The PDK used here is IHP SG13G2 with a modified .lib file: the timing, capacitance and power values were changed, while the .lef, .gds and wire RC files are unchanged. All results below are for the modified .lib, and differ from what the original PDK gives.

<file path="src/rtl/branch_pkg.sv">
// Shared types and constants for the bimodal branch predictor and the branch comparator.
package branch_pkg;

    localparam logic [1:0] BP_SNT = 2'b00;
    localparam logic [1:0] BP_WNT = 2'b01;
    localparam logic [1:0] BP_WT  = 2'b10;
    localparam logic [1:0] BP_ST  = 2'b11;

    localparam logic [1:0] BR_EQ = 2'b00;
    localparam logic [1:0] BR_GT = 2'b01;
    localparam logic [1:0] BR_LT = 2'b10;

    typedef enum logic {
        IDLE  = 1'b0,
        FLUSH = 1'b1
    } bp_state_t;

    function automatic logic [1:0] bp_sat_next(input logic [1:0] cnt, input logic taken);
        logic [1:0] nxt;
        nxt = cnt;
        if (taken && cnt != BP_ST)
            nxt = cnt + 2'd1;
        else if (!taken && cnt != BP_SNT)
            nxt = cnt - 2'd1;
        return nxt;
    endfunction

endpackage

</file>
<file path="src/rtl/bp_counter_table.sv">
// Table of 2-bit saturating counters: one combinational read port, one clocked update port.
module bp_counter_table
    import branch_pkg::*;
#(
    parameter int IDX_BITS = 4
) (
    input  logic                clk,
    input  logic                rst_n,
    input  logic [IDX_BITS-1:0] rd_idx_i,
    output logic                rd_taken_o,
    input  logic                upd_en_i,
    input  logic [IDX_BITS-1:0] upd_idx_i,
    input  logic                upd_taken_i
);

    localparam int ENTRIES = 1 << IDX_BITS;

    logic [1:0] cnt_q [ENTRIES];

    // No bypass: a same-cycle update is seen by the read port one cycle later.
    assign rd_taken_o = cnt_q[rd_idx_i][1];

    always_ff @(posedge clk or negedge rst_n) begin
        if (!rst_n) begin
            for (int i = 0; i < ENTRIES; i++)
                cnt_q[i] <= BP_WNT;
        end else if (upd_en_i) begin
            cnt_q[upd_idx_i] <= bp_sat_next(cnt_q[upd_idx_i], upd_taken_i);
        end
    end

endmodule

</file>
<file path="src/rtl/branch_predictor.sv">
// Bimodal predictor with misprediction redirect and flush sequencing.
// Optional statistics counters are built when BP_STATS_EN is defined.
module branch_predictor
    import branch_pkg::*;
#(
    parameter int IDX_BITS     = 4,
    parameter int FLUSH_CYCLES = 2
) (
    input  logic        clk,
    input  logic        rst_n,
    input  logic [15:0] fetch_pc,
    output logic        pred_taken,
    input  logic        resolve_valid,
    input  logic [15:0] resolve_pc,
    input  logic        resolve_taken,
    input  logic        resolve_pred,
    input  logic [15:0] resolve_target,
    output logic        redirect_valid,
    output logic [15:0] redirect_pc,
    output logic        flush,
`ifdef BP_STATS_EN
    output logic [15:0] stat_branches,
    output logic [15:0] stat_mispredicts,
`endif
    output logic        busy
);

    bp_state_t   state_q, state_d;
    logic [3:0]  flush_cnt_q, flush_cnt_d;
    logic        redirect_valid_q, redirect_valid_d;
    logic [15:0] redirect_pc_q, redirect_pc_d;
    logic        flush_q, flush_d;
    logic        accept, mispredict;
    logic        unused_fetch_hi;

    assign accept     = resolve_valid && (state_q == IDLE);
    assign mispredict = accept && (resolve_taken != resolve_pred);
    assign unused_fetch_hi = ^fetch_pc[15:IDX_BITS];

    bp_counter_table #(.IDX_BITS(IDX_BITS)) u_table (
        .clk         (clk),
        .rst_n       (rst_n),
        .rd_idx_i    (fetch_pc[IDX_BITS-1:0]),
        .rd_taken_o  (pred_taken),
        .upd_en_i    (accept),
        .upd_idx_i   (resolve_pc[IDX_BITS-1:0]),
        .upd_taken_i (resolve_taken)
    );

    always_comb begin
        state_d          = state_q;
        flush_cnt_d      = flush_cnt_q;
        redirect_valid_d = 1'b0;
        redirect_pc_d    = redirect_pc_q;
        flush_d          = flush_q;
        case (state_q)
            IDLE: begin
                if (mispredict) begin
                    state_d          = FLUSH;
                    flush_cnt_d      = 4'(FLUSH_CYCLES - 1);
                    redirect_valid_d = 1'b1;
                    redirect_pc_d    = resolve_taken ? resolve_target : resolve_pc + 16'd1;
                    flush_d          = 1'b1;
                end
            end
            FLUSH: begin
                if (flush_cnt_q == 4'd0) begin
                    state_d = IDLE;
                    flush_d = 1'b0;
                end else begin
                    flush_cnt_d = flush_cnt_q - 4'd1;
                end
            end
            default: begin
                state_d = IDLE;
                flush_d = 1'b0;
            end
        endcase
    end

    always_ff @(posedge clk or negedge rst_n) begin
        if (!rst_n) begin
            state_q          <= IDLE;
            flush_cnt_q      <= 4'd0;
            redirect_valid_q <= 1'b0;
            redirect_pc_q    <= 16'h0000;
            flush_q          <= 1'b0;
        end else begin
            state_q          <= state_d;
            flush_cnt_q      <= flush_cnt_d;
            redirect_valid_q <= redirect_valid_d;
            redirect_pc_q    <= redirect_pc_d;
            flush_q          <= flush_d;
        end
    end

    assign redirect_valid = redirect_valid_q;
    assign redirect_pc    = redirect_pc_q;
    assign flush          = flush_q;
    assign busy           = (state_q == FLUSH);

`ifdef BP_STATS_EN
    logic [15:0] br_cnt_q, mis_cnt_q;

    always_ff @(posedge clk or negedge rst_n) begin
        if (!rst_n) begin
            br_cnt_q  <= 16'd0;
            mis_cnt_q <= 16'd0;
        end else begin
            if (accept && br_cnt_q != 16'hFFFF)
                br_cnt_q <= br_cnt_q + 16'd1;
            if (mispredict && mis_cnt_q != 16'hFFFF)
                mis_cnt_q <= mis_cnt_q + 16'd1;
        end
    end

    assign stat_branches    = br_cnt_q;
    assign stat_mispredicts = mis_cnt_q;
`endif

endmodule

</file>
<file path="config.mk">
export PLATFORM = ihp-sg13g2
export DESIGN_NAME = branch_predictor
export DESIGN_NICKNAME = d
export VERILOG_FILES = /design/src/rtl/branch_pkg.sv /design/src/rtl/bp_counter_table.sv /design/src/rtl/branch_predictor.sv
export SDC_FILE = /design/constraint.sdc
export NUM_CORES = 1
export LEC_CHECK = 0
export BUFFER_PORTS_ARGS = -buffer_cell sg13g2_buf_4
export CORE_UTILIZATION = 48
export CTS_CLUSTER_SIZE = 7
export DETAILED_ROUTE_END_ITERATION = 7
export LIB_FILES = /design/modified/sg13g2_stdcell_typ_1p20V_25C.lib
export PLACE_DENSITY_LB_ADDON = 0.25
export SLEW_MARGIN = 20
export SYNTH_ARGS = -nofsm -noshare
export SYNTH_HDL_FRONTEND = slang
export SYNTH_SLANG_ARGS = --single-unit
</file>
<file path="constraint.sdc">
create_clock -name clk -period 2.15 [get_ports clk]
set_input_delay 0.215 -clock clk [delete_from_list [all_inputs] [get_ports clk]]
set_output_delay 0.215 -clock clk [all_outputs]
set_load 0.01 [all_outputs]
</file>
<file path="ihp-sg13g2_excerpts/config.mk">
# From ihp-sg13g2/config.mk (excerpt)
# A value set with ?= is a default, which the design's own settings replace.
export DONT_USE_CELLS += \
sg13g2_lgcp_1 \
sg13g2_sighold \
sg13g2_slgcp_1 \
sg13g2_dfrbp_2
export MIN_ROUTING_LAYER    ?= Metal2
export MAX_ROUTING_LAYER    ?= Metal5
</file>
<file path="ihp-sg13g2_excerpts/tech.lef">
# From ihp-sg13g2/lef/sg13g2_tech.lef (excerpt)
LAYER Metal1
  TYPE ROUTING ;
  DIRECTION HORIZONTAL ;
  PITCH 0.42 ;
  WIDTH 0.16 ;
END Metal1
LAYER Metal2
  TYPE ROUTING ;
  DIRECTION VERTICAL ;
  PITCH 0.48 ;
  WIDTH 0.20 ;
END Metal2
LAYER Metal3
  TYPE ROUTING ;
  DIRECTION HORIZONTAL ;
  PITCH 0.42 ;
  WIDTH 0.20 ;
END Metal3
LAYER Metal4
  TYPE ROUTING ;
  DIRECTION VERTICAL ;
  PITCH 0.48 ;
  WIDTH 0.20 ;
END Metal4
LAYER Metal5
  TYPE ROUTING ;
  DIRECTION HORIZONTAL ;
  PITCH 0.42 ;
  WIDTH 0.20 ;
END Metal5
# From ihp-sg13g2/lef/sg13g2_stdcell.lef (excerpt)
SITE CoreSite
  CLASS CORE ;
  SIZE 0.48 BY 3.78 ;
END CoreSite
</file>
<file path="ihp-sg13g2_excerpts/setRC.tcl">
# From ihp-sg13g2/setRC.tcl (excerpt)
# Resistance in kohm and capacitance in pF, per um of wire. Final timing uses extracted values instead.
set_layer_rc -layer Metal2 -resistance 2.53519E-03 -capacitance 1.69121E-04
set_layer_rc -layer Metal3 -resistance 1.54329E-03 -capacitance 1.82832E-04
set_layer_rc -layer Metal4 -resistance 6.31424E-04 -capacitance 1.66454E-04
set_layer_rc -layer Metal5 -resistance 6.84051E-04 -capacitance 8.57431E-05
set_wire_rc -signal -resistance 2.07259E-03 -capacitance 1.73072E-04
set_wire_rc -clock -resistance 2.48603E-03 -capacitance 1.44812E-04
</file>
<file path="ihp-sg13g2_excerpts/modified/cells.lib">
/* Modified .lib (not the original IHP SG13G2 values) */
/* Excerpt of the modified library that the flow read. It holds, for a selection of cell families,
   the type with the most total area after synthesis of the first run. Some cells of the worst setup
   path after synthesis of the first run are included. Some of that path's arcs have their delay
   table, with only the index points near the path's slews and loads. Of an arc's conditions, only
   those that set its delay on the path are kept. The other tables are samples, cut to their first
   index points. Everything else is left out. */
/* /design/modified/sg13g2_stdcell_typ_1p20V_25C.lib (modified) */
library (sg13g2_stdcell_typ_1p20V_25C) {
  delay_model : table_lookup;
  capacitive_load_unit (1,pf);
  leakage_power_unit : "1pW";
  time_unit : "1ns";
  voltage_unit : "1V";
  input_threshold_pct_fall : 50;
  input_threshold_pct_rise : 50;
  nom_voltage : 1.2;
  output_threshold_pct_fall : 50;
  output_threshold_pct_rise : 50;
  slew_lower_threshold_pct_fall : 20;
  slew_lower_threshold_pct_rise : 20;
  slew_upper_threshold_pct_fall : 80;
  slew_upper_threshold_pct_rise : 80;
  power_lut_template (POWER_7x7ds1) {
    variable_1 : input_transition_time;
    variable_2 : total_output_net_capacitance;
  }
  lu_table_template (TIMING_DELAY_7x7ds1) {
    variable_1 : input_net_transition;
    variable_2 : total_output_net_capacitance;
  }
  power_lut_template (passive_POWER_7x1ds1) {
    variable_1 : input_transition_time;
  }
  cell (sg13g2_a21oi_1) {
    area : 9.072;
    cell_leakage_power : 163.702;
    pin (Y) {
      direction : "output";
      function : "!((A1*A2)+B1)";
      timing () {
        related_pin : "A1";
        timing_sense : negative_unate;
        timing_type : combinational;
        cell_rise (TIMING_DELAY_7x7ds1) {
          index_1 ("0.0186, 0.0966, 0.174");
          index_2 ("0.001, 0.0234, 0.039");
          values ( \
            "0.0309607, 0.117944, 0.177366", \
            "0.0479475, 0.139367, 0.199069", \
            "0.0572462, 0.157378, 0.21784" \
          );
        }
      }
    }
    pin (A1) {
      direction : "input";
      capacitance : 0.00358656;
      rise_capacitance : 0.00355324;
      fall_capacitance : 0.00361988;
    }
    pin (A2) {
      direction : "input";
      capacitance : 0.00362889;
      rise_capacitance : 0.00368403;
      fall_capacitance : 0.00357376;
    }
    pin (B1) {
      direction : "input";
      capacitance : 0.00342517;
      rise_capacitance : 0.00350907;
      fall_capacitance : 0.00334127;
    }
  }
  cell (sg13g2_and2_1) {
    area : 9.072;
    cell_leakage_power : 183.021;
    pin (X) {
      direction : "output";
      function : "(A*B)";
    }
    pin (A) {
      direction : "input";
      capacitance : 0.00221203;
      rise_capacitance : 0.0022136;
      fall_capacitance : 0.00221044;
    }
    pin (B) {
      direction : "input";
      capacitance : 0.00220642;
      rise_capacitance : 0.00225286;
      fall_capacitance : 0.00215998;
    }
  }
  cell (sg13g2_and4_1) {
    area : 14.5152;
    pin (X) {
      direction : "output";
      function : "(A*B*C*D)";
      timing () {
        related_pin : "A";
        timing_sense : positive_unate;
        timing_type : combinational;
        cell_rise (TIMING_DELAY_7x7ds1) {
          index_1 ("0.0186, 0.0966");
          index_2 ("0.001, 0.0234, 0.039");
          values ( \
            "0.0978534, 0.169119, 0.208307", \
            "0.12372, 0.195575, 0.234694" \
          );
        }
      }
    }
    pin (A) {
      direction : "input";
      capacitance : 0.0020617;
      rise_capacitance : 0.00205007;
      fall_capacitance : 0.00207333;
    }
    pin (B) {
      direction : "input";
      capacitance : 0.00217134;
      rise_capacitance : 0.00220133;
      fall_capacitance : 0.00214134;
    }
    pin (C) {
      direction : "input";
      capacitance : 0.00216734;
      rise_capacitance : 0.00220542;
      fall_capacitance : 0.00212925;
    }
    pin (D) {
      direction : "input";
      capacitance : 0.00217426;
      rise_capacitance : 0.00222056;
      fall_capacitance : 0.00212795;
    }
  }
  cell (sg13g2_buf_16) {
    area : 45.36;
    cell_leakage_power : 2147.35;
    pin (X) {
      direction : "output";
      function : "A";
    }
    pin (A) {
      direction : "input";
      capacitance : 0.0146629;
      rise_capacitance : 0.0149088;
      fall_capacitance : 0.014417;
    }
  }
  cell (sg13g2_buf_2) {
    area : 9.072;
    pin (X) {
      direction : "output";
      function : "A";
      timing () {
        related_pin : "A";
        timing_sense : positive_unate;
        timing_type : combinational;
        cell_rise (TIMING_DELAY_7x7ds1) {
          index_1 ("0.0186, 0.0966");
          index_2 ("0.001, 0.0468");
          values ( \
            "0.0342017, 0.0769832", \
            "0.0570401, 0.100481" \
          );
        }
      }
    }
    pin (A) {
      direction : "input";
      capacitance : 0.00225256;
      rise_capacitance : 0.00229018;
      fall_capacitance : 0.00221495;
    }
  }
  cell (sg13g2_dfrbpq_1) {
    area : 48.9888;
    cell_leakage_power : 622.83;
    pin (Q) {
      direction : "output";
      function : "IQ";
      timing () {
        related_pin : "CLK";
        timing_sense : non_unate;
        timing_type : rising_edge;
        cell_rise (TIMING_DELAY_7x7ds1) {
          index_1 ("0.0186, 0.0966");
          index_2 ("0.001, 0.0234");
          values ( \
            "0.135991, 0.192754", \
            "0.168678, 0.225941" \
          );
        }
      }
    }
    pin (CLK) {
      direction : "input";
      capacitance : 0.00235423;
      rise_capacitance : 0.00252395;
      fall_capacitance : 0.00215622;
      internal_power () {
        rise_power (passive_POWER_7x1ds1) {
          index_1 ("0.0186, 0.0966");
          values ( \
            "0.0117096, 0.0113001" \
          );
        }
      }
    }
    pin (D) {
      direction : "input";
      capacitance : 0.00120668;
      rise_capacitance : 0.0011981;
      fall_capacitance : 0.00121526;
    }
    pin (RESET_B) {
      direction : "input";
      capacitance : 0.00432366;
      rise_capacitance : 0.0043321;
      fall_capacitance : 0.00431662;
    }
    ff (IQ,IQN) {
      clear : "RESET_B'";
      clocked_on : "CLK";
      next_state : "D";
    }
  }
  cell (sg13g2_inv_1) {
    area : 5.4432;
    cell_leakage_power : 71.1936;
    pin (Y) {
      direction : "output";
      function : "!(A)";
      timing () {
        related_pin : "A";
        timing_sense : negative_unate;
        timing_type : combinational;
        cell_rise (TIMING_DELAY_7x7ds1) {
          index_1 ("0.0186, 0.0966");
          index_2 ("0.001, 0.0234");
          values ( \
            "0.0193308, 0.0798031", \
            "0.0374434, 0.119736" \
          );
        }
      }
    }
    pin (A) {
      direction : "input";
      capacitance : 0.00278143;
      rise_capacitance : 0.00283162;
      fall_capacitance : 0.00273124;
    }
  }
  cell (sg13g2_mux2_1) {
    area : 18.144;
    cell_leakage_power : 310.387;
    pin (X) {
      direction : "output";
      function : "(!S*A0)+(S*A1)";
      timing () {
        related_pin : "A0";
        timing_sense : positive_unate;
        timing_type : combinational;
        cell_rise (TIMING_DELAY_7x7ds1) {
          index_1 ("0.0186, 0.0966");
          index_2 ("0.001, 0.0234, 0.039");
          values ( \
            "0.0482127, 0.0913093, 0.118398", \
            "0.0698852, 0.113185, 0.140333" \
          );
        }
      }
      internal_power () {
        related_pin : "S";
        rise_power (POWER_7x7ds1) {
          index_1 ("0.0186, 0.0966, 0.174");
          index_2 ("0.001, 0.0234, 0.039");
          values ( \
            "0.00635374, 0.00662016, 0.00663941", \
            "0.0062898, 0.00654271, 0.00658359", \
            "0.00626796, 0.00647131, 0.00651443" \
          );
        }
      }
    }
    pin (A0) {
      direction : "input";
      capacitance : 0.00280836;
      rise_capacitance : 0.00285124;
      fall_capacitance : 0.00276546;
    }
    pin (A1) {
      direction : "input";
      capacitance : 0.00291346;
      rise_capacitance : 0.00295617;
      fall_capacitance : 0.00287074;
    }
    pin (S) {
      direction : "input";
      capacitance : 0.00510081;
      rise_capacitance : 0.00514756;
      fall_capacitance : 0.00505407;
    }
  }
  cell (sg13g2_nand2_1) {
    area : 7.2576;
    cell_leakage_power : 129.993;
    pin (Y) {
      direction : "output";
      function : "!(A*B)";
    }
    pin (A) {
      direction : "input";
      capacitance : 0.00337654;
      rise_capacitance : 0.00342534;
      fall_capacitance : 0.00332774;
    }
    pin (B) {
      direction : "input";
      capacitance : 0.0034844;
      rise_capacitance : 0.00362236;
      fall_capacitance : 0.00334643;
    }
  }
  cell (sg13g2_nand4_1) {
    area : 10.8864;
    pin (Y) {
      direction : "output";
      function : "!(A*B*C*D)";
      timing () {
        related_pin : "C";
        timing_sense : negative_unate;
        timing_type : combinational;
        cell_fall (TIMING_DELAY_7x7ds1) {
          index_1 ("0.0186, 0.0966");
          index_2 ("0.001, 0.0234");
          values ( \
            "0.0712707, 0.231403", \
            "0.094356, 0.258392" \
          );
        }
      }
    }
    pin (A) {
      direction : "input";
      capacitance : 0.00335911;
      rise_capacitance : 0.00339589;
      fall_capacitance : 0.00332231;
    }
    pin (B) {
      direction : "input";
      capacitance : 0.0035221;
      rise_capacitance : 0.00363517;
      fall_capacitance : 0.00340902;
    }
    pin (C) {
      direction : "input";
      capacitance : 0.00354401;
      rise_capacitance : 0.00367195;
      fall_capacitance : 0.00341607;
    }
    pin (D) {
      direction : "input";
      capacitance : 0.00350923;
      rise_capacitance : 0.00365189;
      fall_capacitance : 0.00336658;
    }
  }
  cell (sg13g2_nor2_1) {
    area : 7.2576;
    cell_leakage_power : 106.142;
    pin (Y) {
      direction : "output";
      function : "!(A+B)";
      timing () {
        related_pin : "B";
        timing_sense : negative_unate;
        timing_type : combinational;
        cell_fall (TIMING_DELAY_7x7ds1) {
          index_1 ("0.0186, 0.0966");
          index_2 ("0.001, 0.0234");
          values ( \
            "0.0214999, 0.0722658", \
            "0.0423326, 0.117385" \
          );
        }
      }
    }
    pin (A) {
      direction : "input";
      capacitance : 0.00346638;
      rise_capacitance : 0.00343389;
      fall_capacitance : 0.00349887;
    }
    pin (B) {
      direction : "input";
      capacitance : 0.00332773;
      rise_capacitance : 0.00341176;
      fall_capacitance : 0.00324369;
    }
  }
  cell (sg13g2_o21ai_1) {
    area : 9.072;
    cell_leakage_power : 141.837;
    pin (Y) {
      direction : "output";
      function : "!((A1+A2)*B1)";
      timing () {
        related_pin : "A1";
        timing_sense : negative_unate;
        timing_type : combinational;
        cell_rise (TIMING_DELAY_7x7ds1) {
          index_1 ("0.0186, 0.0966");
          index_2 ("0.001, 0.0234");
          values ( \
            "0.0534732, 0.178902", \
            "0.0762786, 0.204826" \
          );
        }
      }
      internal_power () {
        related_pin : "B1";
        rise_power (POWER_7x7ds1) {
          index_1 ("0.0186, 0.0966, 0.174");
          index_2 ("0.001, 0.0234, 0.039");
          values ( \
            "0.00150174, 0.00195714, 0.00195038", \
            "0.00136574, 0.00174785, 0.0017824", \
            "0.00149723, 0.00161957, 0.00174049" \
          );
        }
      }
    }
    pin (A1) {
      direction : "input";
      capacitance : 0.00320297;
      rise_capacitance : 0.00329097;
      fall_capacitance : 0.00311497;
    }
    pin (A2) {
      direction : "input";
      capacitance : 0.00317357;
      rise_capacitance : 0.00335116;
      fall_capacitance : 0.00299598;
    }
    pin (B1) {
      direction : "input";
      capacitance : 0.00304915;
      rise_capacitance : 0.00313464;
      fall_capacitance : 0.00296366;
    }
  }
  cell (sg13g2_xor2_1) {
    area : 14.5152;
    cell_leakage_power : 231.021;
    pin (X) {
      direction : "output";
      function : "(A^B)";
      timing () {
        related_pin : "B";
        timing_sense : positive_unate;
        timing_type : combinational;
        when : "!A";
        cell_rise (TIMING_DELAY_7x7ds1) {
          index_1 ("0.0966, 0.174");
          index_2 ("0.001, 0.0234");
          values ( \
            "0.0987437, 0.220257", \
            "0.118545, 0.24013" \
          );
        }
      }
    }
    pin (A) {
      direction : "input";
      capacitance : 0.00649216;
      rise_capacitance : 0.00656942;
      fall_capacitance : 0.00641487;
    }
    pin (B) {
      direction : "input";
      capacitance : 0.00580324;
      rise_capacitance : 0.00589495;
      fall_capacitance : 0.00571153;
    }
  }
}
</file>
# results with the modified .lib
* Cells and area after synthesis of the first run, for the excerpt's cell types
** Cells by type
- dfrbpq_1 :: count 55, area 2694.4 um^2
- mux2_1 :: count 41, area 743.9 um^2
- o21ai_1 :: count 28, area 254.0 um^2
- nor2_1 :: count 30, area 217.7 um^2
- nand2_1 :: count 26, area 188.7 um^2
- a21oi_1 :: count 15, area 136.1 um^2
- xor2_1 :: count 9, area 130.6 um^2
- buf_16 :: count 2, area 90.7 um^2
- inv_1 :: count 9, area 49.0 um^2
- and2_1 :: count 5, area 45.4 um^2
- buf_2 :: count 3, area 27.2 um^2
- nand4_1 :: count 2, area 21.8 um^2
- and4_1 :: count 1, area 14.5 um^2
- types not in the excerpt (16) :: count 70, area 1086.8 um^2
- all cells :: count 296, area 5700.8 um^2

* Cell delays on the worst setup path before layout of the first run
No wires, ideal clock.
** Start of the path
- Kind :: input to register
- Arrival at the input port :: 0.2150 ns
** Arcs
- buf_2 :: pins A to X, edge in and out rise to rise, input slew 0.0000 ns, load 0.0246 pF, arc delay 0.0507 ns
- and4_1 :: pins A to X, edge in and out rise to rise, input slew 0.0368 ns, load 0.0033 pF, arc delay 0.1113 ns
- buf_4 :: pins A to X, edge in and out rise to rise, input slew 0.0345 ns, load 0.0224 pF, arc delay 0.0591 ns
- nand4_1 :: pins C to Y, edge in and out rise to fall, input slew 0.0244 ns, load 0.0030 pF, arc delay 0.0877 ns
- buf_4 :: pins A to X, edge in and out fall to fall, input slew 0.0662 ns, load 0.0295 pF, arc delay 0.0642 ns
- nor3_1 :: pins A to Y, edge in and out fall to rise, input slew 0.0234 ns, load 0.0059 pF, arc delay 0.1194 ns
- xor2_1 :: pins B to X, edge in and out rise to rise, input slew 0.1230 ns, load 0.0034 pF, arc delay 0.1186 ns
- nor2_1 :: pins B to Y, edge in and out rise to fall, input slew 0.0537 ns, load 0.0031 pF, arc delay 0.0367 ns
- o21ai_1 :: pins A1 to Y, edge in and out fall to rise, input slew 0.0238 ns, load 0.0012 pF, arc delay 0.0561 ns
** End of the path
- Arrival time :: 0.9188 ns
- Required time :: 2.0433 ns
- Setup slack :: 1.1245 ns

# results with the modified .lib
==> impl_results.html, run 1 <==
<table>
<tr><th>Metric</th><th>Value</th></tr>
<tr><th colspan="2">Yosys</th></tr>
<tr><td>Number of synthesized register bits</td><td>55</td></tr>
<tr><td>Fraction of the yosys area taken by sequential cells</td><td>47.3%</td></tr>
<tr><td>Syn nets</td><td>349</td></tr>
<tr><td>Ranking of synthesized cells by area</td><td>dfrbpq_1 (47%), mux2_1 (13%), mux4_1 (8.7%)</td></tr>
<tr><td>Top cell type's share of synthesized area</td><td>47.3%</td></tr>
<tr><td>Main synth FF type</td><td>dfrbpq_1</td></tr>
<tr><td>Post-synthesis instance area</td><td>0.00570 sq mm</td></tr>
<tr><td>Mean area per synthesized cell</td><td>19.3 sq um</td></tr>
<tr><td>Number of library cell types mapped by synthesis</td><td>29</td></tr>
<tr><td>Cell accounting for the most synthesized area</td><td>dfrbpq_1</td></tr>
<tr><td>Synthesized instance count</td><td>296</td></tr>
<tr><td>Total number of yosys warnings</td><td>1</td></tr>
<tr><th colspan="2">CTS</th></tr>
<tr><td>Deepest clock path buffer count</td><td>2</td></tr>
<tr><td>Number of post-CTS setup repair buffers</td><td>0</td></tr>
<tr><td>Worst-path clk slew</td><td>0.03 ns</td></tr>
<tr><td># H-tree levels</td><td>3</td></tr>
<tr><td>Clock insertion delay at the later pin of the skew report</td><td>0.13 ns</td></tr>
<tr><td>Number of sinks on the clock net</td><td>55</td></tr>
<tr><td>Hold Buf Count CTS</td><td>0</td></tr>
<tr><td>Clock buffers created by TritonCTS</td><td>9</td></tr>
<tr><td>Library cell used as clock root buffer</td><td>buf_4</td></tr>
<tr><td>Clock tree from TritonCTS</td><td>done</td></tr>
<tr><td>Number of cells upsized or downsized after cts</td><td>0</td></tr>
<tr><th colspan="2">Final layout</th></tr>
<tr><td>Share of cells above drive strength 1</td><td>19.2%</td></tr>
<tr><td>Non-filler cells in the finished layout</td><td>375</td></tr>
<tr><td>Register area</td><td>0.00269 sq mm</td></tr>
<tr><td>Number of nets in the layout</td><td>429</td></tr>
<tr><td>Number of fillers in the final layout</td><td>617</td></tr>
<tr><td>Signed area change from the synthesized netlist to the final layout</td><td>16.9%</td></tr>
<tr><td>Area of the multi-input gates</td><td>0.00269 sq mm</td></tr>
<tr><td>Most frequent cells in the layout</td><td>buf_4 (69), dfrbpq_1 (55), mux2_1 (41), nor2_1 (30), buf_1 (30)</td></tr>
<tr><td>Most frequent standard cell in the layout excluding fill and tap cells</td><td>buf_4</td></tr>
<tr><td>N_diodes</td><td>0</td></tr>
<tr><th colspan="2">Floorplan</th></tr>
<tr><td>DIE WIDTH</td><td>144 um</td></tr>
<tr><td>Core ar.</td><td>0.0115 sq mm</td></tr>
<tr><td>Initial Utilization</td><td>49.7%</td></tr>
<tr><td>Number of top-level design ports</td><td>73</td></tr>
<tr><td>Die Y-Extent</td><td>144 um</td></tr>
<tr><td>Die footprint</td><td>0.0207 sq mm</td></tr>
<tr><td>Tap cells</td><td>0</td></tr>
<tr><td>Std-Cell Rows</td><td>28</td></tr>
<tr><th colspan="2">Detailed routing</th></tr>
<tr><td>Detailed-routing iteration count for the pre-antenna-repair pass</td><td>4</td></tr>
<tr><td>Antenna-violating nets left</td><td>0</td></tr>
<tr><td>Routed wire length on Metal4</td><td>101 um</td></tr>
<tr><td>Total via count in the routed design</td><td>2328</td></tr>
<tr><td>Metal3 wire length</td><td>4550 um</td></tr>
<tr><td>Via density per instance</td><td>6.21</td></tr>
<tr><td>Total routed wire length on the Metal2 layer</td><td>5770 um</td></tr>
<tr><td>Count of routing violations after the opening detailed-route iteration</td><td>83</td></tr>
<tr><td>Average detailed-routed wire length per instance</td><td>27.8 um</td></tr>
<tr><td>DRC errors left</td><td>0</td></tr>
<tr><td>Sum of routed wire length over all layers</td><td>10400 um</td></tr>
<tr><th colspan="2">Timing</th></tr>
<tr><td>Endpoints failing setup</td><td>0</td></tr>
<tr><td>Final hold vios</td><td>0</td></tr>
<tr><td>Time the final worst path needs with I/O delays and setup</td><td>1.33 ns</td></tr>
<tr><td>Final period utilization</td><td>61.9%</td></tr>
<tr><td>Max-fanout violation count</td><td>0</td></tr>
<tr><td>RSZ-0062 raised after global routing</td><td>no</td></tr>
<tr><td>Tightest Pin Transition</td><td>0.313 ns</td></tr>
<tr><td>Max_slew headroom</td><td>87.5%</td></tr>
<tr><td>Worst clock skew</td><td>0.00480 ns</td></tr>
<tr><td>Total Negative Setup Slacks</td><td>0 ns</td></tr>
<tr><td>Post-route worst setup slack</td><td>0.819 ns</td></tr>
<tr><td>Highest clock rate</td><td>751 MHz</td></tr>
<tr><td>Number of pins exceeding their max-slew limit in the final report</td><td>0</td></tr>
<tr><th colspan="2">Global routing</th></tr>
<tr><td>Global-route wire length before repair</td><td>16300 um</td></tr>
<tr><td>Overflow after GRT</td><td>0</td></tr>
<tr><td>Overall track demand over capacity in global routing</td><td>7.12%</td></tr>
<tr><td>Number of global-route vias before repair</td><td>2530</td></tr>
<tr><td>Antenna violations before repair</td><td>0</td></tr>
<tr><td>Largest net degree at the start of global routing</td><td>9</td></tr>
<tr><th colspan="2">Setup path</th></tr>
<tr><td>Number of cells on the worst reg-to-reg path</td><td>7</td></tr>
<tr><td>Number of logic stages on the critical path including buffering</td><td>10</td></tr>
<tr><td>Worst flop-to-flop path startpoint</td><td>u_table.cnt_q[7]</td></tr>
<tr><td>Cell-by-cell listing of the critical path</td><td>buf_4, buf_1, buf_1, mux4_1, mux2_1, nor2_1, nor3_1, nor2_1, buf_1, mux2_1</td></tr>
<tr><td>Register-to-register setup slack</td><td>1.05 ns</td></tr>
<tr><td>Arrival time of the worst setup path</td><td>1.36 ns</td></tr>
<tr><td>Category of the critical setup timing path</td><td>in -&gt; reg</td></tr>
<tr><td>Endpoint type of the worst setup path</td><td>flip-flop</td></tr>
<tr><td>Slowest stage cell on the critical path</td><td>nor2_1</td></tr>
<tr><td>Largest fanout on the critical path</td><td>8</td></tr>
<tr><td>Cell repeated most along the worst path</td><td>buf_1</td></tr>
<tr><td>Kind of launch point of the worst setup path</td><td>input pin</td></tr>
<tr><td>Longest individual stage delay on the worst path</td><td>0.24 ns</td></tr>
<tr><td>Crit-path leading delay family</td><td>buffers and inverters</td></tr>
<tr><td>Worst Path Required</td><td>2.18 ns</td></tr>
<tr><td>Combined buffer and inverter count along the critical path</td><td>4</td></tr>
<tr><td>R2R Path End</td><td>u_table.cnt_q[24]</td></tr>
<tr><th colspan="2">Placement</th></tr>
<tr><td>Port-buffer cells</td><td>60</td></tr>
<tr><td>HPWL after DPL</td><td>8470 um</td></tr>
<tr><td>Cells after DPL</td><td>365</td></tr>
<tr><td>Weighted congestion at the end of routability-driven global placement</td><td>0.508</td></tr>
<tr><td>Post-Place Worst Slack</td><td>0.693 ns</td></tr>
<tr><th colspan="2">Power</th></tr>
<tr><td>Cell Pwr Density</td><td>528 mW/mm^2</td></tr>
<tr><td>Leak</td><td>521 nW</td></tr>
<tr><td>Peak VDD IR</td><td>4030 uV</td></tr>
<tr><th colspan="2">Outcome</th></tr>
<tr><td>Result of the run</td><td>finished clean</td></tr>
<tr><th colspan="2">Job</th></tr>
<tr><td>Number of violations of the max-capacitance limit</td><td>0</td></tr>
<tr><th colspan="2">Min path</th></tr>
<tr><td>HP Class</td><td>in -&gt; async</td></tr>
</table>
==> stage by stage <==
stage / power (mW) / util [%] / area [sq um] / hold WS (ns)
after floorplan: 2.78 / - / 5700 / 0.224
after global placement: 3.17 / 56.8 / 6530 / 0.233
after detailed placement: 3.20 / 56.8 / 6530 / 0.236
after CTS: 3.55 / 58.1 / 6670 / 0.216
after global routing: 3.70 / 58.1 / 6670 / 0.206
final: 3.52 / 58.1 / 6670 / 0.224
==> worst register-to-register path, stage delays in order, from the launching register on <==
cell and delay (ns):
dfrbpq_1 0.17, mux4_1 0.13, mux2_1 0.12, o21ai_1 0.09
nor2_1 0.04, nor2_1 0.24, buf_1 0.14, mux2_1 0.08
==> report_power, final <==
group	internal [mW]	total [mW]	switching [mW]
logic	0.458	0.879	0.421
clock network	0.146	0.341	0.195
registers	2.11	2.30	0.185
==> synth_stat cells, types with 7 or more instances <==
cell type	instances
buf_1	12
a21oi_1	15
nor2_1	30
dfrbpq_1	55
mux2_1	41
xor2_1	9
xnor2_1	7
inv_1	9
mux4_1	13
o21ai_1	28
nand2_1	26
==> how the worst max path moves through the flow <==
| stage | startpoint | endpoint | slack (ns) |
|---|---|---|---|
| after CTS | resolve_pc[1] | u_table.cnt_q[24] | 0.83 |
| after global placement | resolve_pc[1] | u_table.cnt_q[20] | 0.70 |
| after global routing | resolve_pc[1] | u_table.cnt_q[24] | 0.75 |
| after floorplan | resolve_pc[0] | redirect_pc[15] | 1.12 |
| after detailed placement | resolve_pc[1] | u_table.cnt_q[24] | 0.69 |
| final | resolve_pc[1] | u_table.cnt_q[24] | 0.82 |
==> registers in the layout, indices dropped and copies added (netlist names) <==
signal and flops:
redirect_pc 16, busy 1, flush_cnt_q 4, u_table.cnt_q 32, redirect_valid 1, flush 1
==> cells by family after synthesis <==
logic type                after synthesis  synth area share [%]
buffers and inverters                  30                  5.47
DFF                                    55                  47.3
AOI/OAI and AO/OA                      47                  7.73
and+or+nand+nor                        94                  13.7
muxes                                  54                  21.7
xor gates and xnor gates               16                  4.07
==> routing by layer <==
metal / part of all wire, % / vias up / track usage [%]
Metal5: 0 / - / 0
Metal4: 0.97 / 0 / 0
Metal3: 44 / 23 / 11.6
Metal2: 55 / 1053 / 17.6
Metal1: - / 1252 / -
==> final cells by class <==
cell class,instances,share of cell area (%)
timing repair buffer,90,16.3
multi-input combinational,211,40.4
clock buffer,10,2.10
sequential,55,40.4
inverter,9,0.735
Note: power is estimated with default switching activity, not from simulation.
==> run 2: changes to the inputs <==
Clock period 2.15 ns to 1.2 ns, I/O delays scaled along.
# results with the modified .lib
==> run 2 against run 1 <==
Compared with the run above: sequential cell count did not move; largest power group unchanged; die area is the same; global-route usage rose by 0.12 points; combinational power is 82% higher; setup slack worse by 0.61 ns; clock power up 77%; power grew 80%; design area is 1.1% higher.
==> impl_results.html, run 2 (synthesized netlist as in run 1, its figures left out) <==
<table>
<tr><th>Metric</th><th>Value</th></tr>
<tr><th colspan="2">Final layout</th></tr>
<tr><td>Share of cells above drive strength 1</td><td>20.1%</td></tr>
<tr><td>Most frequent cells in the layout</td><td>buf_4 (69), dfrbpq_1 (55), mux2_1 (41), buf_1 (34), nor2_1 (30)</td></tr>
<tr><td>Non-filler cells in the finished layout</td><td>384</td></tr>
<tr><td>Post-layout util</td><td>58.7%</td></tr>
<tr><td>Most frequent standard cell in the layout excluding fill and tap cells</td><td>buf_4</td></tr>
<tr><td>N_diodes</td><td>0</td></tr>
<tr><td>Register ranked first by flip-flop count</td><td>u_table.cnt_q</td></tr>
<tr><td>Largest register FFs</td><td>32</td></tr>
<tr><td>Number of nets in the layout</td><td>438</td></tr>
<tr><td>Signed area change from the synthesized netlist to the final layout</td><td>18.2%</td></tr>
<tr><th colspan="2">CTS</th></tr>
<tr><td>Worst-path clk slew</td><td>0.03 ns</td></tr>
<tr><td>Number of cells upsized or downsized after cts</td><td>0</td></tr>
<tr><td>Clock buffers created by TritonCTS</td><td>9</td></tr>
<tr><td># H-tree levels</td><td>3</td></tr>
<tr><td>Clock tree from TritonCTS</td><td>done</td></tr>
<tr><td>Deepest clock path buffer count</td><td>2</td></tr>
<tr><td>Library cell used as clock root buffer</td><td>buf_4</td></tr>
<tr><td>Number of sinks on the clock net</td><td>55</td></tr>
<tr><td>Number of post-CTS setup repair buffers</td><td>0</td></tr>
<tr><td>Clock insertion delay at the later pin of the skew report</td><td>0.13 ns</td></tr>
<tr><td>Hold Buf Count CTS</td><td>0</td></tr>
<tr><th colspan="2">Setup path</th></tr>
<tr><td>Slowest stage cell on the critical path</td><td>dfrbpq_1</td></tr>
<tr><td>Kind of launch point of the worst setup path</td><td>flip-flop</td></tr>
<tr><td>Cell-by-cell listing of the critical path</td><td>inv_1, nand2_1, nor2_1, nand2_1, nor2_1, mux2_1</td></tr>
<tr><td>Longest individual stage delay on the worst path</td><td>0.18 ns</td></tr>
<tr><td>Worst Path Required</td><td>1.23 ns</td></tr>
<tr><td>Largest fanout on the critical path</td><td>5</td></tr>
<tr><td>Category of the critical setup timing path</td><td>reg -&gt; reg</td></tr>
<tr><td>Arrival time of the worst setup path</td><td>1.02 ns</td></tr>
<tr><td>Endpoint type of the worst setup path</td><td>flip-flop</td></tr>
<tr><th colspan="2">Timing</th></tr>
<tr><td>Max-fanout violation count</td><td>0</td></tr>
<tr><td>Max_slew headroom</td><td>92.6%</td></tr>
<tr><td>Endpoints failing setup</td><td>0</td></tr>
<tr><td>Total Negative Setup Slacks</td><td>0 ns</td></tr>
<tr><td>Tightest Pin Transition</td><td>0.186 ns</td></tr>
<tr><td>Worst clock skew</td><td>0.00279 ns</td></tr>
<tr><td>Highest clock rate</td><td>1010 MHz</td></tr>
<tr><td>RSZ-0062 raised after global routing</td><td>no</td></tr>
<tr><td>Post-route worst setup slack</td><td>0.210 ns</td></tr>
<tr><td>Number of pins exceeding their max-slew limit in the final report</td><td>0</td></tr>
<tr><td>Final hold vios</td><td>0</td></tr>
<tr><td>Time the final worst path needs with I/O delays and setup</td><td>0.990 ns</td></tr>
<tr><td>Final period utilization</td><td>82.5%</td></tr>
<tr><th colspan="2">Global routing</th></tr>
<tr><td>Overflow after GRT</td><td>0</td></tr>
<tr><td>Largest net degree at the start of global routing</td><td>9</td></tr>
<tr><td>Antenna violations before repair</td><td>0</td></tr>
<tr><td>Global-route wire length before repair</td><td>16600 um</td></tr>
<tr><td>Number of global-route vias before repair</td><td>2635</td></tr>
<tr><td>Overall track demand over capacity in global routing</td><td>7.25%</td></tr>
<tr><th colspan="2">Detailed routing</th></tr>
<tr><td>Count of routing violations after the opening detailed-route iteration</td><td>163</td></tr>
<tr><td>Detailed-routing iteration count for the pre-antenna-repair pass</td><td>4</td></tr>
<tr><td>Antenna-violating nets left</td><td>0</td></tr>
<tr><td>Sum of routed wire length over all layers</td><td>10600 um</td></tr>
<tr><td>Average detailed-routed wire length per instance</td><td>27.7 um</td></tr>
<tr><td>DRC errors left</td><td>0</td></tr>
<tr><td>Via density per instance</td><td>6.26</td></tr>
<tr><td>Total via count in the routed design</td><td>2405</td></tr>
<tr><th colspan="2">Floorplan</th></tr>
<tr><td>Number of top-level design ports</td><td>73</td></tr>
<tr><td>Tap cells</td><td>0</td></tr>
<tr><td>Core ar.</td><td>0.0115 sq mm</td></tr>
<tr><td>Std-Cell Rows</td><td>28</td></tr>
<tr><td>DIE WIDTH</td><td>144 um</td></tr>
<tr><td>Initial Utilization</td><td>49.7%</td></tr>
<tr><td>Die footprint</td><td>0.0207 sq mm</td></tr>
<tr><td>Die Y-Extent</td><td>144 um</td></tr>
<tr><th colspan="2">Min path</th></tr>
<tr><td>HP Class</td><td>in -&gt; async</td></tr>
<tr><th colspan="2">Placement</th></tr>
<tr><td>HPWL after DPL</td><td>8570 um</td></tr>
<tr><td>Cells after DPL</td><td>374</td></tr>
<tr><td>Port-buffer cells</td><td>60</td></tr>
<tr><td>Weighted congestion at the end of routability-driven global placement</td><td>0.489</td></tr>
<tr><td>Post-Place Worst Slack</td><td>0.138 ns</td></tr>
<tr><th colspan="2">Outcome</th></tr>
<tr><td>Result of the run</td><td>finished clean</td></tr>
<tr><th colspan="2">Power</th></tr>
<tr><td>Leak</td><td>521 nW</td></tr>
<tr><td>Cell Pwr Density</td><td>939 mW/mm^2</td></tr>
<tr><td>Peak VDD IR</td><td>7940 uV</td></tr>
<tr><th colspan="2">Job</th></tr>
<tr><td>Number of violations of the max-capacitance limit</td><td>0</td></tr>
</table>
[run 2: changes by cell type in the layout (fill, tap and decap cells not counted), sizes merged]
cell  delta
buf      +9
[run 2: power by group]
part | switching, mW | internal [mW]
registers | 0.344 | 3.79
logic | 0.751 | 0.845
clock network | 0.342 | 0.261
[run 2: metrics by stage]
step	hold WS, ns	total power [mW]	cell area (sq um)
final	0.136	6.33	6740
after global routing	0.123	6.69	6740
after CTS	0.128	6.39	6740
after detailed placement	0.235	5.76	6600
after global placement	0.234	5.70	6600
after floorplan	0.204	4.98	5700
[run 2: final timing paths]
kind / from / end / slack (ns) / cells after the start
worst max-delay path: busy / u_table.cnt_q[2] / 0.21 / 6
worst min-delay path: rst_n / u_table.cnt_q[22] / 0.14 / 1
worst max register to register: busy / u_table.cnt_q[2] / 0.21 / 6
worst min register to register: redirect_pc[1] / redirect_pc[1] / 0.24 / 2
max in group asynchronous: rst_n / u_table.cnt_q[27] / 0.71 / 4
min in group clk: resolve_target[2] / redirect_pc[2] / 0.14 / 3
[run 2: layout make-up]
cell class	instances	area (sq um)
Multi-Input combinational cell	211	2690
Sequential cell	55	2690
Fill cell	594	4740
Timing Repair Buffer	99	1160
Clock buffer	10	140
Inverter	9	49.0
[run 2: per-layer routing]
layer / track usage, % / part of all wire, % / vias to the layer above / wire length [um]
Metal1: - / - / 1272 / -
Metal2: 17.6 / 53 / 1081 / 5670
Metal3: 11.8 / 44 / 52 / 4670
Metal4: 0.271 / 2.6 / 0 / 272
Metal5: 0 / 0 / - / 0
[run 2: critical path, delay by kind of cell (launching register included)]
kind	cells	cell delay [ns]
buf+inv	1	0.05
simple gates	4	0.53
flops	1	0.18
mux	1	0.12
==> run 3: changes to the inputs <==
Settings changed: ABC_AREA set to 1.
Clock period 1.2 ns to 0.9 ns, I/O delays scaled along.
# results with the modified .lib
==> run 3 against run 2 <==
Compared with the run above: the run now ends with setup timing unresolved; register-to-register slack worse by 0.22 ns; combinational power up 57%; design area up 6.6%; non-clock buffer count up 68; global-route usage up 1.5 points; sequential cell count unchanged; final cell count up 40%; first-iteration DRC count up 12%; utilization up 8.6 points; synthesized cell count up 25%; area after synthesis down 7.0%; critical path type is now in -> reg; critical endpoint is now redirect_pc[15].
==> impl_results.html, run 3 <==
<table>
<tr><th>Metric</th><th>Value</th></tr>
<tr><th colspan="2">Yosys</th></tr>
<tr><td>Fraction of the yosys area taken by sequential cells</td><td>50.8%</td></tr>
<tr><td>Number of synthesized register bits</td><td>55</td></tr>
<tr><td>Syn nets</td><td>424</td></tr>
<tr><td>Main synth FF type</td><td>dfrbpq_1</td></tr>
<tr><td>Cell accounting for the most synthesized area</td><td>dfrbpq_1</td></tr>
<tr><td>Count leader, synth</td><td>nor2_1</td></tr>
<tr><td>Total number of yosys warnings</td><td>1</td></tr>
<tr><td>Mean area per synthesized cell</td><td>14.3 sq um</td></tr>
<tr><td>Top cell type's share of synthesized area</td><td>50.8%</td></tr>
<tr><td>Post-synthesis instance area</td><td>0.00530 sq mm</td></tr>
<tr><td>Most common library cells after synthesis</td><td>nor2_1 (69), a21oi_1 (65), dfrbpq_1 (55)</td></tr>
<tr><td>Synthesized instance count</td><td>371</td></tr>
<tr><td>Number of library cell types mapped by synthesis</td><td>24</td></tr>
<tr><td>Ranking of synthesized cells by area</td><td>dfrbpq_1 (51%), a21oi_1 (11%), nor2_1 (9.5%)</td></tr>
<tr><th colspan="2">Floorplan</th></tr>
<tr><td>Number of top-level design ports</td><td>73</td></tr>
<tr><td>Std-Cell Rows</td><td>27</td></tr>
<tr><td>Die footprint</td><td>0.0196 sq mm</td></tr>
<tr><td>Die Y-Extent</td><td>140 um</td></tr>
<tr><td>Core ar.</td><td>0.0107 sq mm</td></tr>
<tr><td>Initial Utilization</td><td>49.6%</td></tr>
<tr><td>Tap cells</td><td>0</td></tr>
<tr><td>DIE WIDTH</td><td>140 um</td></tr>
<tr><th colspan="2">CTS</th></tr>
<tr><td>Hold Buf Count CTS</td><td>0</td></tr>
<tr><td>Clock buffers created by TritonCTS</td><td>9</td></tr>
<tr><td># H-tree levels</td><td>3</td></tr>
<tr><td>Number of sinks on the clock net</td><td>55</td></tr>
<tr><td>Deepest clock path buffer count</td><td>2</td></tr>
<tr><td>Clock insertion delay at the later pin of the skew report</td><td>0.13 ns</td></tr>
<tr><td>Worst-path clk slew</td><td>0.03 ns</td></tr>
<tr><td>Library cell used as clock root buffer</td><td>buf_4</td></tr>
<tr><td>Clock tree from TritonCTS</td><td>done</td></tr>
<tr><th colspan="2">Detailed routing</th></tr>
<tr><td>DRC errors left</td><td>0</td></tr>
<tr><td>Highest routed layer</td><td>Metal5</td></tr>
<tr><td>Via density per instance</td><td>5.94</td></tr>
<tr><td>Average detailed-routed wire length per instance</td><td>23.2 um</td></tr>
<tr><td>Total via count in the routed design</td><td>3198</td></tr>
<tr><td>Antenna-violating nets left</td><td>0</td></tr>
<tr><td>Count of routing violations after the opening detailed-route iteration</td><td>183</td></tr>
<tr><td>Sum of routed wire length over all layers</td><td>12500 um</td></tr>
<tr><td>Routed wire length on Metal4</td><td>525 um</td></tr>
<tr><td>Metal3 wire length</td><td>5210 um</td></tr>
<tr><td>Detailed-routing iteration count for the pre-antenna-repair pass</td><td>4</td></tr>
<tr><td>Total routed wire length on the Metal2 layer</td><td>6690 um</td></tr>
<tr><th colspan="2">Power</th></tr>
<tr><td>Leak</td><td>397 nW</td></tr>
<tr><td>Clock network fraction of design power</td><td>9.1%</td></tr>
<tr><td>Internal power summed over all cells</td><td>6.69 mW</td></tr>
<tr><td>Peak VDD IR</td><td>13400 uV</td></tr>
<tr><td>Fraction of power consumed by combinational cells</td><td>28.0%</td></tr>
<tr><td>Proportion of total power due to net switching</td><td>25.4%</td></tr>
<tr><td>Pwr Total</td><td>8.96 mW</td></tr>
<tr><td>Net load switching power</td><td>2.28 mW</td></tr>
<tr><td>Cell Pwr Density</td><td>1250 mW/mm^2</td></tr>
<tr><td>Sequential group share of total power</td><td>63.0%</td></tr>
<tr><th colspan="2">Setup path</th></tr>
<tr><td>Kind of launch point of the worst setup path</td><td>input pin</td></tr>
<tr><td>Worst flop-to-flop path startpoint</td><td>u_table.cnt_q[15]</td></tr>
<tr><td>Register-to-register setup slack</td><td>-0.01 ns</td></tr>
<tr><td>Largest fanout on the critical path</td><td>2</td></tr>
<tr><td>Arrival time of the worst setup path</td><td>1.05 ns</td></tr>
<tr><td>R2R Path End</td><td>u_table.cnt_q[15]</td></tr>
<tr><td>Number of cells on the worst reg-to-reg path</td><td>9</td></tr>
<tr><td>Endpoint type of the worst setup path</td><td>flip-flop</td></tr>
<tr><td>Worst Path Required</td><td>0.93 ns</td></tr>
<tr><td>Category of the critical setup timing path</td><td>in -&gt; reg</td></tr>
<tr><th colspan="2">Timing</th></tr>
<tr><td>Worst clock skew</td><td>0.00305 ns</td></tr>
<tr><td>Endpoints failing setup</td><td>25</td></tr>
<tr><td>Final hold vios</td><td>0</td></tr>
<tr><td>Max_slew headroom</td><td>94.2%</td></tr>
<tr><td>Post-route worst setup slack</td><td>-0.120 ns</td></tr>
<tr><td>Time the final worst path needs with I/O delays and setup</td><td>1.02 ns</td></tr>
<tr><td>RSZ-0062 raised after global routing</td><td>yes</td></tr>
<tr><td>Worst hold-check slack</td><td>0.113 ns</td></tr>
<tr><td>Tightest Pin Transition</td><td>0.146 ns</td></tr>
<tr><td>Highest clock rate</td><td>981 MHz</td></tr>
<tr><td>Final period utilization</td><td>113%</td></tr>
<tr><td>Max-fanout violation count</td><td>0</td></tr>
<tr><td>Number of pins exceeding their max-slew limit in the final report</td><td>0</td></tr>
<tr><th colspan="2">Job</th></tr>
<tr><td>Number of violations of the max-capacitance limit</td><td>0</td></tr>
<tr><th colspan="2">Final layout</th></tr>
<tr><td>Most frequent standard cell in the layout excluding fill and tap cells</td><td>buf_1</td></tr>
<tr><td>Register ranked first by flip-flop count</td><td>u_table.cnt_q</td></tr>
<tr><td>Signed area change from the synthesized netlist to the final layout</td><td>35.6%</td></tr>
<tr><td>Number of nets in the layout</td><td>592</td></tr>
<tr><td>Largest register FFs</td><td>32</td></tr>
<tr><td>N_diodes</td><td>0</td></tr>
<tr><td>Number of fillers in the final layout</td><td>564</td></tr>
<tr><td>Share of cells above drive strength 1</td><td>22.9%</td></tr>
<tr><td>Most frequent cells in the layout</td><td>buf_1 (81), buf_4 (68), nor2_1 (65), a21oi_1 (61), dfrbpq_1 (54)</td></tr>
<tr><td>Non-filler cells in the finished layout</td><td>538</td></tr>
<tr><th colspan="2">Placement</th></tr>
<tr><td>Port-buffer cells</td><td>60</td></tr>
<tr><td>HPWL after DPL</td><td>9760 um</td></tr>
<tr><td>Weighted congestion at the end of routability-driven global placement</td><td>0.472</td></tr>
<tr><td>Cells after DPL</td><td>515</td></tr>
<tr><th colspan="2">Global routing</th></tr>
<tr><td>Global-route wire length before repair</td><td>19600 um</td></tr>
<tr><td>Number of global-route vias before repair</td><td>3212</td></tr>
<tr><td>Antenna violations before repair</td><td>0</td></tr>
<tr><td>Largest net degree at the start of global routing</td><td>9</td></tr>
<tr><td>Overall track demand over capacity in global routing</td><td>8.75%</td></tr>
<tr><td>Overflow after GRT</td><td>0</td></tr>
<tr><th colspan="2">Min path</th></tr>
<tr><td>HP Class</td><td>in -&gt; async</td></tr>
<tr><th colspan="2">Outcome</th></tr>
<tr><td>Result of the run</td><td>finished, violations left</td></tr>
<tr><td>Violations in the final reports</td><td>setup timing</td></tr>
</table>
-- run 3: changes by cell type after synthesis, moves of 4 or more --
cell | previous run | this run
xnor2_1 | 7 | 2
nor2_1 | 30 | 69
xor2_1 | 9 | 0
nor3_1 | 6 | 0
mux2_1 | 41 | 0
a22oi_1 | 1 | 24
buf_1 | 12 | 8
mux4_1 | 13 | 0
inv_1 | 9 | 46
nand2_1 | 26 | 37
a21oi_1 | 15 | 65
-- run 3: what timing repair did --
item                                    CTS  global route
setup buffers                            11            11
resized for setup                         2            21
hold endpoints to repair                  0             0
pin swaps                                 5            18
endpoints found under the setup margin    3            42
cloned                                    0             0
-- run 3: area by class of cell --
type                    instances  area [sq um]  area share [%]
clock buffers                  10           140            1.94
inverters                      48           270            3.76
multi-input cells             258          2300            32.0
flip-flops and latches         55          2700            37.5
repair buffers                167          1780            24.8
-- run 3: through the flow --
| stage | util, % | setup slack [ns] | setup TNS, ns | cell area [sq um] |
|---|---|---|---|---|
| 2_1_floorplan | - | -0.292 | -1.12 | 5340 |
| 3_3_place_gp | 63.9 | -0.121 | -3.82 | 6830 |
| 3_5_place_dp | 63.9 | -0.162 | -4.23 | 6830 |
| 4_1_cts | 66.1 | 0.0000718 | 0 | 7060 |
| 5_1_grt | 67.3 | -0.224 | -1.92 | 7190 |
| 6_report | 67.3 | -0.120 | -0.640 | 7190 |
-- run 3: cell families (layout without fill, tap and decap cells) --
kind of cell,after synthesis,after routing,share of synthesized area (%)
buffers and inverters,58,225,6.81
flip-flops,55,55,50.8
AND/OR/NAND/NOR,135,135,20.2
AO/OA/AOI/OAI,121,121,21.6
XOR/XNOR,2,2,0.548
-- run 3: how the worst max path moves through the flow --
stage | start | to | slack, ns | cells after the start
after floorplan | resolve_pc[2] | redirect_pc[15] | -0.29 | 12
after global placement | resolve_pc[1] | redirect_pc[15] | -0.12 | 15
after detailed placement | resolve_pc[1] | redirect_pc[15] | -0.16 | 15
after CTS | resolve_pc[1] | redirect_pc[15] | 0.00007 | 15
after global routing | resolve_pc[0] | redirect_pc[15] | -0.22 | 15
final | resolve_pc[0] | redirect_pc[15] | -0.12 | 15
-- run 3: routing by layer --
layer | global-route usage, % | up-vias
Metal5 | 0 | -
Metal4 | 0 | 2
Metal3 | 13.0 | 108
Metal2 | 23.2 | 1472
Metal1 | - | 1616
-- run 3: power groups by stage --
stage | Clock, mW | Combinational (mW) | Sequential, mW
2_1_floorplan | 0 | 1.14 | 5.65
4_1_cts | 0.840 | 2.39 | 5.65
3_5_place_dp | 0 | 2.37 | 5.67
3_3_place_gp | 0 | 2.30 | 5.63
6_report | 0.814 | 2.51 | 5.64
5_1_grt | 0.923 | 2.82 | 5.73
-- run 3: worst max-delay path, cell delays in order --
cell,delay [ns]
buf_16,0.03
nand2_2,0.05
nor2_2,0.07
nand4_1,0.11
buf_2,0.07
nor2b_2,0.05
nand4_1,0.09
buf_2,0.06
nor2b_2,0.06
nand2_2,0.06
nor2b_2,0.08
nand3_1,0.09
a21oi_1,0.07
inv_1,0.03
nand2_1,0.03
